==> config.mk <==
export PLATFORM = asap7
export DESIGN_NAME = uart_tx_cfg
export DESIGN_NICKNAME = d
export VERILOG_FILES = /design/src/rtl/uart_pkg.sv /design/src/rtl/uart_baud_gen.sv /design/src/rtl/uart_tx_cfg.sv
export SDC_FILE = /design/constraint.sdc
export NUM_CORES = 1
export LEC_CHECK = 0
export BUFFER_PORTS_ARGS = -buffer_cell BUFx4_ASAP7_75t_R
export CORE_ASPECT_RATIO = 1.75
export CORE_UTILIZATION = 30
export CORNER = TC
export CTS_CLUSTER_SIZE = 40
export DETAILED_ROUTE_END_ITERATION = 16
export PLACE_DENSITY = 0.48
export RECOVER_POWER = 25
export SLEW_MARGIN = 10
export SYNTH_ARGS = -nofsm -noshare
export SYNTH_HDL_FRONTEND = slang
export SYNTH_SLANG_ARGS = --single-unit
==> constraint.sdc <==
# times in ps, capacitances in fF
create_clock -name i_clk -period 305 [get_ports i_clk]
set_input_delay 91.5 -clock i_clk [delete_from_list [all_inputs] [get_ports i_clk]]
set_output_delay 91.5 -clock i_clk [all_outputs]
set_load 0.5 [all_outputs]
==> src/rtl/uart_pkg.sv <==
// Shared UART constants and state encoding, used by both the TX and RX paths.
package uart_pkg;

  localparam int UART_OVERSAMPLE  = 16;

  localparam int UART_PARITY_NONE = 0;
  localparam int UART_PARITY_ODD  = 1;
  localparam int UART_PARITY_EVEN = 2;

  typedef enum logic [2:0] {
    UART_TX_IDLE,
    UART_TX_START,
    UART_TX_DATA,
    UART_TX_PARITY,
    UART_TX_STOP
  } uart_tx_state_t;

endpackage

==> src/rtl/uart_baud_gen.sv <==
// Oversampling enable generator: one-cycle pulse at BAUD_RATE * UART_OVERSAMPLE.
module uart_baud_gen #(
  parameter int BAUD_RATE  = 115_200,
  parameter int CLOCK_RATE = 50_000_000
) (
  input  logic i_clk,
  input  logic i_rst,
  output logic o_baud_x16_en
);
  import uart_pkg::*;

  localparam int DIV_RAW = CLOCK_RATE / (BAUD_RATE * UART_OVERSAMPLE);
  localparam int DIV     = (DIV_RAW < 1) ? 1 : DIV_RAW;
  localparam int CW      = (DIV > 1) ? $clog2(DIV) : 1;
  localparam logic [CW-1:0] LAST = CW'(DIV - 1);

  logic [CW-1:0] cnt;

  // With DIV == 1 the counter sits at 0 and the enable is permanently high.
  always_ff @(posedge i_clk or negedge i_rst) begin
    if (!i_rst)           cnt <= '0;
    else if (cnt == LAST) cnt <= '0;
    else                  cnt <= cnt + CW'(1);
  end

  assign o_baud_x16_en = (cnt == LAST);

endmodule

==> src/rtl/uart_tx_cfg.sv <==
// Configurable UART transmitter (5..9 data bits, none/odd/even parity, 1 or 2 stops)
// with valid/ready input and a registered serial line.
module uart_tx_cfg #(
  parameter int BAUD_RATE  = 115_200,
  parameter int CLOCK_RATE = 50_000_000,
  parameter int DATA_BITS  = 8,
  parameter int PARITY     = 0,
  parameter int STOP_BITS  = 1
) (
  input  logic                 i_clk,
  input  logic                 i_rst,
  input  logic [DATA_BITS-1:0] i_data_in,
  input  logic                 i_valid,
  output logic                 o_ready,
  output logic                 o_busy,
  output logic                 o_done,
  output logic                 o_tx_out
);
  import uart_pkg::*;

  if (DATA_BITS < 5 || DATA_BITS > 9) begin : g_bad_data_bits
    $error("uart_tx_cfg: DATA_BITS must be in 5..9");
  end
  if (PARITY < UART_PARITY_NONE || PARITY > UART_PARITY_EVEN) begin : g_bad_parity
    $error("uart_tx_cfg: PARITY must be 0, 1 or 2");
  end
  if (STOP_BITS < 1 || STOP_BITS > 2) begin : g_bad_stop_bits
    $error("uart_tx_cfg: STOP_BITS must be 1 or 2");
  end

  localparam logic [3:0] TICK_LAST = 4'(UART_OVERSAMPLE - 1);
  localparam logic [3:0] LAST_BIT  = 4'(DATA_BITS - 1);
  localparam logic       STOP_LAST = 1'(STOP_BITS - 1);
  localparam bit         HAS_PAR   = (PARITY != UART_PARITY_NONE);
  localparam bit         ODD_PAR   = (PARITY == UART_PARITY_ODD);

  uart_tx_state_t       state;
  logic [DATA_BITS-1:0] shreg;
  logic                 par_bit;
  logic [3:0]           tick;
  logic [3:0]           bit_cnt;
  logic                 stop_cnt;
  logic                 tx_q;
  logic                 done_q;
  logic                 baud_en;
  logic                 bit_end;

  uart_baud_gen #(
    .BAUD_RATE  (BAUD_RATE),
    .CLOCK_RATE (CLOCK_RATE)
  ) u_baud (
    .i_clk         (i_clk),
    .i_rst         (i_rst),
    .o_baud_x16_en (baud_en)
  );

  assign bit_end = baud_en && (tick == TICK_LAST);

  // tx_q is loaded with the value of the state being entered, so the line
  // changes on the same edge as the state register.
  always_ff @(posedge i_clk or negedge i_rst) begin
    if (!i_rst) begin
      state    <= UART_TX_IDLE;
      shreg    <= '0;
      par_bit  <= 1'b0;
      tick     <= '0;
      bit_cnt  <= '0;
      stop_cnt <= 1'b0;
      tx_q     <= 1'b1;
      done_q   <= 1'b0;
    end else begin
      done_q <= 1'b0;
      if (state != UART_TX_IDLE && baud_en) tick <= tick + 4'd1;
      case (state)
        UART_TX_IDLE: begin
          tx_q <= 1'b1;
          if (i_valid) begin
            shreg    <= i_data_in;
            par_bit  <= ODD_PAR ? ~(^i_data_in) : ^i_data_in;
            tick     <= '0;
            bit_cnt  <= '0;
            stop_cnt <= 1'b0;
            tx_q     <= 1'b0;
            state    <= UART_TX_START;
          end
        end
        UART_TX_START: if (bit_end) begin
          tx_q  <= shreg[0];
          state <= UART_TX_DATA;
        end
        UART_TX_DATA: if (bit_end) begin
          shreg   <= {1'b0, shreg[DATA_BITS-1:1]};
          bit_cnt <= bit_cnt + 4'd1;
          if (bit_cnt != LAST_BIT) begin
            tx_q <= shreg[1];
          end else if (HAS_PAR) begin
            tx_q  <= par_bit;
            state <= UART_TX_PARITY;
          end else begin
            tx_q  <= 1'b1;
            state <= UART_TX_STOP;
          end
        end
        UART_TX_PARITY: if (bit_end) begin
          tx_q  <= 1'b1;
          state <= UART_TX_STOP;
        end
        UART_TX_STOP: if (bit_end) begin
          tx_q <= 1'b1;
          if (stop_cnt == STOP_LAST) begin
            done_q <= 1'b1;
            state  <= UART_TX_IDLE;
          end else begin
            stop_cnt <= stop_cnt + 1'b1;
          end
        end
        default: begin
          tx_q  <= 1'b1;
          state <= UART_TX_IDLE;
        end
      endcase
    end
  end

  assign o_ready  = (state == UART_TX_IDLE);
  assign o_busy   = ~o_ready;
  assign o_done   = done_q;
  assign o_tx_out = tx_q;

endmodule

==> results of run 1 <==
==> synth_stat cells (2+ instances only) <==
| library cell | instances | share of area |
|---|---|---|
| AO211x2 | 2 | 0.020 |
| NAND2x1 | 4 | 0.015 |
| INVx1 | 23 | 0.042 |
| XNOR2x2 | 2 | 0.013 |
| OAI21x1 | 4 | 0.020 |
| OR4x1 | 4 | 0.017 |
| AND2x2 | 6 | 0.022 |
| DFFASRHQNx1 | 26 | 0.41 |
| BUFx6f | 2 | 0.012 |
| OR2x2 | 2 | 0.0073 |
| NOR2x1 | 6 | 0.022 |
| AOI21x1 | 14 | 0.068 |
| OA21x2 | 6 | 0.026 |
| BUFx2 | 7 | 0.021 |
| AND5x1 | 3 | 0.015 |
| AO21x1 | 11 | 0.040 |
| OR3x1 | 5 | 0.018 |
| OA211x2 | 15 | 0.073 |
| OAI22x1 | 2 | 0.012 |
| AND4x1 | 11 | 0.047 |
| AND3x1 | 4 | 0.015 |
==> state kept, by name (all words and copies together) (netlist names) <==
| register | flops |
|---|---|
| u_baud.cnt | 5 |
| shreg | 8 |
| tick | 4 |
| o_done | 1 |
| bit_cnt | 4 |
| state | 3 |
| o_tx_out | 1 |
==> cell usage in the layout (no fill, tap or decap), drive strengths merged, types with 3 or more instances in the layout <==
master,n
OAI21,4
OR3,5
AOI21,14
NAND2,5
AND5,3
TIEHI,26
INV,24
AND2,6
BUF,30
AND3,4
OA21,6
AO21,12
AND4,11
NOR2,6
OA211,15
DFFASRHQN,26
OR4,5
==> cells by family after synthesis <==
kind of cell    count (synthesis)  share of synthesized area
xor+xnor                        3                     0.0201
compound gates                 58                      0.287
flops                          26                      0.412
buf+inv                        33                     0.0787
other cells                     1                    0.00183
simple gates                   49                      0.200
==> critical path, cell delays in order (launching register included) <==
cell	delay, ps
DFFASRHQNx1	64
AND2x2	31
NAND2x2	19
INVx4	10
BUFx4	25
==> final cells by class <==
type,count,area [µm²],share of cell area
Timing Repair Buffer,27,2.54,0.0858
Inverter,24,1.09,0.0370
Tap cell,86,2.51,0.0849
Tie cell,26,1.14,0.0385
Clock buffer,3,0.306,0.0104
Sequential cell,26,9.86,0.333
Multi-Input combinational cell,110,12.1,0.410
==> power groups by stage <==
stage	Combinational [µW]	Clock (µW)	Sequential [µW]
finish	64.3	48.0	100
global route	68.1	52.0	101
CTS	65.1	49.8	100
detailed placement	64.3	0	103
global placement	64.3	0	103
floorplan	49.2	0	102
==> per-layer routing <==
metal / global-route usage / vias up
M1: - / 678
M6: 0 / 0
M7: 0 / -
M5: 0.0199 / 0
M2: 0.107 / 1033
M3: 0.131 / 62
M4: 0.0105 / 9
==> worst max-delay path by stage <==
stage          startpoint    endpoint  slack (ps)  cells past startpoint
6_report         state[0]     o_ready           8                      4
4_1_cts          state[0]     o_ready           6                      4
3_3_place_gp      i_valid  bit_cnt[1]          27                      5
3_5_place_dp      i_valid  bit_cnt[1]          21                      5
2_1_floorplan     tick[1]  bit_cnt[1]          19                      5
5_1_grt          state[0]     o_ready       -0.08                      4
==> per-stage QoR <==
step | power [µW] | worst slack, ps | util | std cells | hold slack, ps
4_1_cts | 215 | 6.49 | 0.379 | 301 | 43.0
3_5_place_dp | 167 | 21.4 | 0.374 | 297 | 65.6
5_1_grt | 221 | -0.0814 | 0.380 | 302 | 52.8
2_1_floorplan | 151 | 18.7 | - | 195 | 61.1
6_report | 213 | 7.89 | 0.380 | 302 | 51.4
3_3_place_gp | 167 | 26.6 | 0.374 | 297 | 66.1
==> repair_timing <==
item	4_1_cts	5_1_grt
setup endpoints to repair	1	1
gates resized for setup	1	0
setup buffers	1	1
==> run metrics, run 1 <==
ys flop type=DFFASRHQNx1; Antenna Nets Post-Route=0; Worst Max-Slew Pin Slew=123 ps; total track usage=0.0559; largest net degree at the start of global routing=27; Leak=0.0222 µW; CTS tree=built; number of cells on the worst reg-to-reg path=7; total clock sinks=26; DRT iter0 DRCs=29; Rows=43; setup slack, reg-to-reg=11 ps; DIE AREA=121 µm²; Gate power share=0.303; slew margin rel.=0.615; status=complete, no violations; Max Clock Freq=3370 MHz; core box area=77.7 µm²; Worst Setup End Kind=output pin; DP HPWL=402 µm; grt total ovfl=0; Worst EP required=214 ps; Post-Route WL=533 µm; DR WL/cell=1.76 µm; worst-path fanout max=4; Die X=8.75 µm; min Tclk post-route=297 ps; synthesized cell area=23.9 µm²; worst path arrival time=206 ps; vias in the first global route=1623; post-synthesis area per instance=0.141 µm²; I/O Pins=15; Yosys reg bits=26; synth warn=1; TritonCTS buffer count=3; Psw=68.8 µW; length of routed M3 wiring=306 µm; Int Power=144 µW; worst r2r src=state[0]; worst-case clock buffer depth=2; Synth-to-Final Area Change=23.7%; Max Cap Viol=0; number of hold buffers added after cts=0; layout cell share with drive strength beyond 1=0.324; setup TNS=0 ps; period utilization=0.974; routed vias=1782; clk slew on worst S/H paths=28 ps; Slew Limit Fails=0; Fillers=428; PD cells=7190 nW/µm²; GP Congestion=0.526; FF-to-FF End=bit_cnt[1]; first-pass iteration count of the detailed router=3; Finish-stage setup viols=0; CP startpoint kind=flip-flop; Final Hold Viols=0; post-synthesis async set-or-reset flop share=1.00; wl on M2=191 µm; Synth Instances=170; HP Class=input port to async pin; H-tree depth=1; first-pass GRT wire length=837 µm; Final Cell Area=29.6 µm²; Sw Share=0.324; Placed Instance Area=29.1 µm²; drt drc=0; M4 wire len=22 µm; post-synthesis sequential area ratio=0.412; Antenna Cells=0; initial core utilization=0.307; CP Class=flip-flop to output pin; root buf cell=BUFx4; highest metal used=M5; Skew-Pair Late Insertion Delay=55 ps; Yosys cell types=32; clock power share=0.226; DIE HEIGHT=13.8 µm; post-DR vias/cell=5.90; Seq pwr share=0.472; port bufs=14; Nets=229; VDD IR max=0.00200 V; clk_skew=3.58 ps
No activity file was read; power rests on OpenSTA's default activity.
==> run 2: changes to the inputs <==
CTS_CLUSTER_DIAMETER = 40   (was not set)
PLACE_DENSITY = 0.55   (was 0.48)
SKIP_LAST_GASP = 1   (was not set)
==> run metrics, run 2 (same netlist as run 1, synthesis figures left out) <==
HP Class=input port to async pin; Post-Route WL=498 µm; grt total ovfl=0; min Tclk post-route=293 ps; routed vias=1743; max FFs per register=8; drt drc=0; first-pass GRT wire length=808 µm; worst-path fanout max=4; Max Cap Viol=0; worst r2r src=state[0]; CP Class=flip-flop to output pin; Seq pwr share=0.461; GP Congestion=0.514; CP startpoint kind=flip-flop; Max Clock Freq=3420 MHz; length of routed M3 wiring=293 µm; Synth-to-Final Area Change=25.6%; DRT iter0 DRCs=42; wl on M2=176 µm; Final Hold Viols=0; Nets=232; TritonCTS buffer count=3; layout cell share with drive strength beyond 1=0.336; PD cells=7250 nW/µm²; DIE AREA=121 µm²; Slew Limit Fails=0; clk slew on worst S/H paths=30 ps; Leak=0.0232 µW; largest registers=shreg: 8 flops, u_baud.cnt: 5 flops; Int Power=146 µW; FF/Latch Area=9.86 µm²; Sw Share=0.329; H-tree depth=1; total track usage=0.0529; largest net degree at the start of global routing=27; Fillers=422; fin util=0.386; VDD IR max=0.00210 V; number of hold buffers added after cts=0; root buf cell=BUFx4; most frequent cells in the layout=DFFASRHQNx1 (26), TIEHIx1 (26), INVx1 (23); Gate power share=0.298; period utilization=0.960; initial core utilization=0.307; Pwr Total=218 µW; slew margin rel.=0.638; Die X=8.75 µm; first-pass iteration count of the detailed router=3; M4 wire len=18 µm; Finish-stage setup viols=0; DP HPWL=392 µm; setup TNS=0 ps; post-DR vias/cell=5.70; port bufs=14; CP startpoint=state[0]; DR WL/cell=1.63 µm; Psw=71.7 µW; total clock sinks=26; Antenna Cells=0; Biggest register=shreg; worst-case clock buffer depth=2; Rows=43; Worst Setup End Kind=output pin; DIE HEIGHT=13.8 µm; Antenna Nets Post-Route=0; Worst EP required=214 ps; worst path arrival time=201 ps; unrepaired setup endpoints after global routing=no; Worst Max-Slew Pin Slew=116 ps; area of the multi-input gates=12.2 µm²; clk_skew=3.63 ps; vias in the first global route=1675; clock power share=0.241; I/O Pins=15; core box area=77.7 µm²; Skew-Pair Late Insertion Delay=56 ps; status=complete, no violations; CTS tree=built
[run 2: layer usage]
metal,vias up,GRT usage,share of wire
M7,-,0,0
M6,0,0,0
M5,0,0.0168,0.020
M4,9,0.0112,0.036
M3,47,0.130,0.59
M2,1002,0.0946,0.35
M1,685,-,-
[run 2: final cells by class]
class / count / share of cell area
Multi-Input combinational cell: 110 / 0.406
Sequential cell: 26 / 0.328
Tie cell: 26 / 0.0379
Inverter: 24 / 0.0364
Clock buffer: 3 / 0.0102
Tap cell: 86 / 0.0835
Timing Repair Buffer: 30 / 0.0957
Clock inverter: 1 / 0.00243
[run 2: path summary, 6_finish.rpt]
kind	endpoint	slack (ps)	depth (start not counted)
setup / recovery	o_busy	12	3
hold / removal	u_baud.cnt[4]	48	1
min in group i_clk	shreg[0]	60	3
setup reg to reg	tick[2]	20	7
max in group asynchronous	o_tx_out	202	1
hold reg to reg	u_baud.cnt[4]	64	1
[run 2: power groups by stage]
stage	combinational [µW]	sequential [µW]	clock [µW]
2_1_floorplan	49.2	102	0
3_3_place_gp	63.1	103	0
4_1_cts	64.5	100	53.1
6_report	64.9	100	52.4
5_1_grt	68.9	101	56.8
3_5_place_dp	63.4	103	0
[run 2: metrics by stage]
step	instances	setup slack [ps]	hold WS [ps]	area, µm²
floorplan	195	18.7	61.1	25.0
global placement	297	24.0	65.2	29.1
detailed placement	297	21.4	65.4	29.1
CTS	304	7.34	42.0	29.8
global route	306	3.96	51.3	30.0
finish	306	12.3	48.5	30.0
[run 2: critical path, stage by stage (launching register included)]
cell	delay (ps)
DFFASRHQNx1	68
AND2x4	29
NAND2x2	17
BUFx4	30
[run 2: timing repair]
action,in CTS,in global routing
setup buffers,3,2
endpoints found under the setup margin,1,2
pin swaps,0,1
resized for setup,2,1
==> run 3: changes to the inputs <==
REMOVE_ABC_BUFFERS = 1   (was not set)
==> run metrics, run 3 (same netlist as run 1, synthesis figures left out) <==
status=complete, no violations; setup slack, reg-to-reg=22 ps; post-DR vias/cell=5.71; largest registers=shreg: 8 flops, u_baud.cnt: 5 flops; Worst Setup End Kind=output pin; drt drc=0; CP startpoint kind=flip-flop; Worst Max-Slew Pin Slew=116 ps; H-tree depth=1; grt total ovfl=0; Antenna Cells=0; Seq pwr share=0.447; I/O Pins=15; DIE AREA=121 µm²; CP Class=flip-flop to output pin; total clock sinks=26; unrepaired setup endpoints after global routing=no; total track usage=0.0518; initial core utilization=0.307; largest net degree at the start of global routing=27; clock power share=0.264; root buf cell=BUFx4; Gate power share=0.290; Slew Limit Fails=0; worst path arrival time=205 ps; Worst EP required=214 ps; worst-path fanout max=4; Max Cap Viol=0; port bufs=14; DP HPWL=370 µm; layout cell share with drive strength beyond 1=0.330; core box area=77.7 µm²; Rows=43; Pwr Total=224 µW; Placed Cells=296; Antenna Nets Post-Route=0; wl on M2=177 µm; DRT iter0 DRCs=59; Int Power=155 µW; fin util=0.384; GP Congestion=0.493; worst-case clock buffer depth=2; most frequent cells in the layout=DFFASRHQNx1 (26), TIEHIx1 (26), INVx1 (23), BUFx4 (16), OA211x2 (15); TritonCTS buffer count=3; clk_skew=4.73 ps; Finish-stage setup viols=0; Nets=230; Skew-Pair Late Insertion Delay=56 ps; Synth-to-Final Area Change=25.0%; length of routed M3 wiring=274 µm; Fillers=431; CTS tree=built; max FFs per register=8; PD cells=7500 nW/µm²; Final Hold Viols=0; routed vias=1736; DIE HEIGHT=13.8 µm; VDD IR max=0.00273 V; DR WL/cell=1.58 µm; number of hold buffers added after cts=0; setup TNS=0 ps; M4 wire len=11 µm; Biggest register=shreg; CP startpoint=state[1]; Post-Route WL=479 µm; slew margin rel.=0.638; Post-Layout Cell Count=304; vias in the first global route=1653; clk slew on worst S/H paths=29 ps; Psw=68.9 µW; Leak=0.0227 µW; worst r2r src=state[1]; min Tclk post-route=296 ps; Max Clock Freq=3380 MHz; Die X=8.75 µm; HP Class=input port to async pin; first-pass GRT wire length=796 µm; Sw Share=0.308; period utilization=0.971; first-pass iteration count of the detailed router=3
==> run 3: cell count changes in the layout (fill, tap and decap cells not counted) <==
| cell | previous run | this run |
|---|---|---|
| BUFx3 | 15 | 14 |
| BUFx4 | 15 | 16 |
| BUFx4f | 1 | 0 |
| BUFx6f | 1 | 0 |
| BUFx8 | 0 | 1 |
| INVx3 | 1 | 0 |
==> run 3: through the flow <==
stage | area (µm²) | hold WS [ps] | setup WS [ps]
2_1_floorplan | 24.2 | 61.1 | -3.42
3_3_place_gp | 29.0 | 63.4 | 19.8
3_5_place_dp | 29.0 | 64.3 | 16.0
4_1_cts | 29.7 | 42.6 | 9.96
5_1_grt | 29.9 | 53.1 | 2.67
6_report | 29.9 | 50.5 | 8.73
==> run 3: cell type report <==
cell class,instances,area (µm²),share of cell area
Multi-Input combinational cell,110,12.2,0.408
Sequential cell,26,9.86,0.330
Timing Repair Buffer,28,2.62,0.0878
Tap cell,86,2.51,0.0839
Tie cell,26,1.14,0.0381
Inverter,24,1.09,0.0366
Clock buffer,4,0.481,0.0161
==> run 3: worst max-delay path, cell delays in order, from the launching register on <==
cell         delay (ps)
DFFASRHQNx1          68
AND2x4               29
NAND2x2              17
INVx4                 9
BUFx4                25
==> run 3: what timing repair did <==
action                                  CTS  global route
endpoints found under the setup margin    1             1
setup buffers                             2             2
endpoints found under the hold margin     0             0
gates resized for setup                   2             0
==> run 3: layer usage <==
| layer | vias up | global-route usage | part of all wire |
|---|---|---|---|
| M7 | - | 0 | 0 |
| M6 | 0 | 0 | 0 |
| M5 | 0 | 0.0202 | 0.033 |
| M4 | 15 | 0.00986 | 0.023 |
| M3 | 41 | 0.118 | 0.57 |
| M2 | 999 | 0.102 | 0.37 |
| M1 | 681 | - | - |
==> run 3: path summary, 6_finish.rpt <==
path | cells past startpoint | end
worst max register to register | 7 | tick[2]
worst min-delay path | 1 | tick[0]
worst min register to register | 1 | u_baud.cnt[4]
worst max-delay path | 4 | o_ready
min in group i_clk | 3 | shreg[0]
max in group asynchronous | 1 | o_tx_out
==> run 3: power by group through the flow <==
stage / sequential [µW] / combinational (µW) / clock (µW)
2_1_floorplan: 105 / 41.2 / 0
3_3_place_gp: 103 / 63.6 / 0
3_5_place_dp: 103 / 63.6 / 0
4_1_cts: 100 / 64.8 / 60.8
5_1_grt: 101 / 68.4 / 63.3
6_report: 100 / 64.9 / 59.1
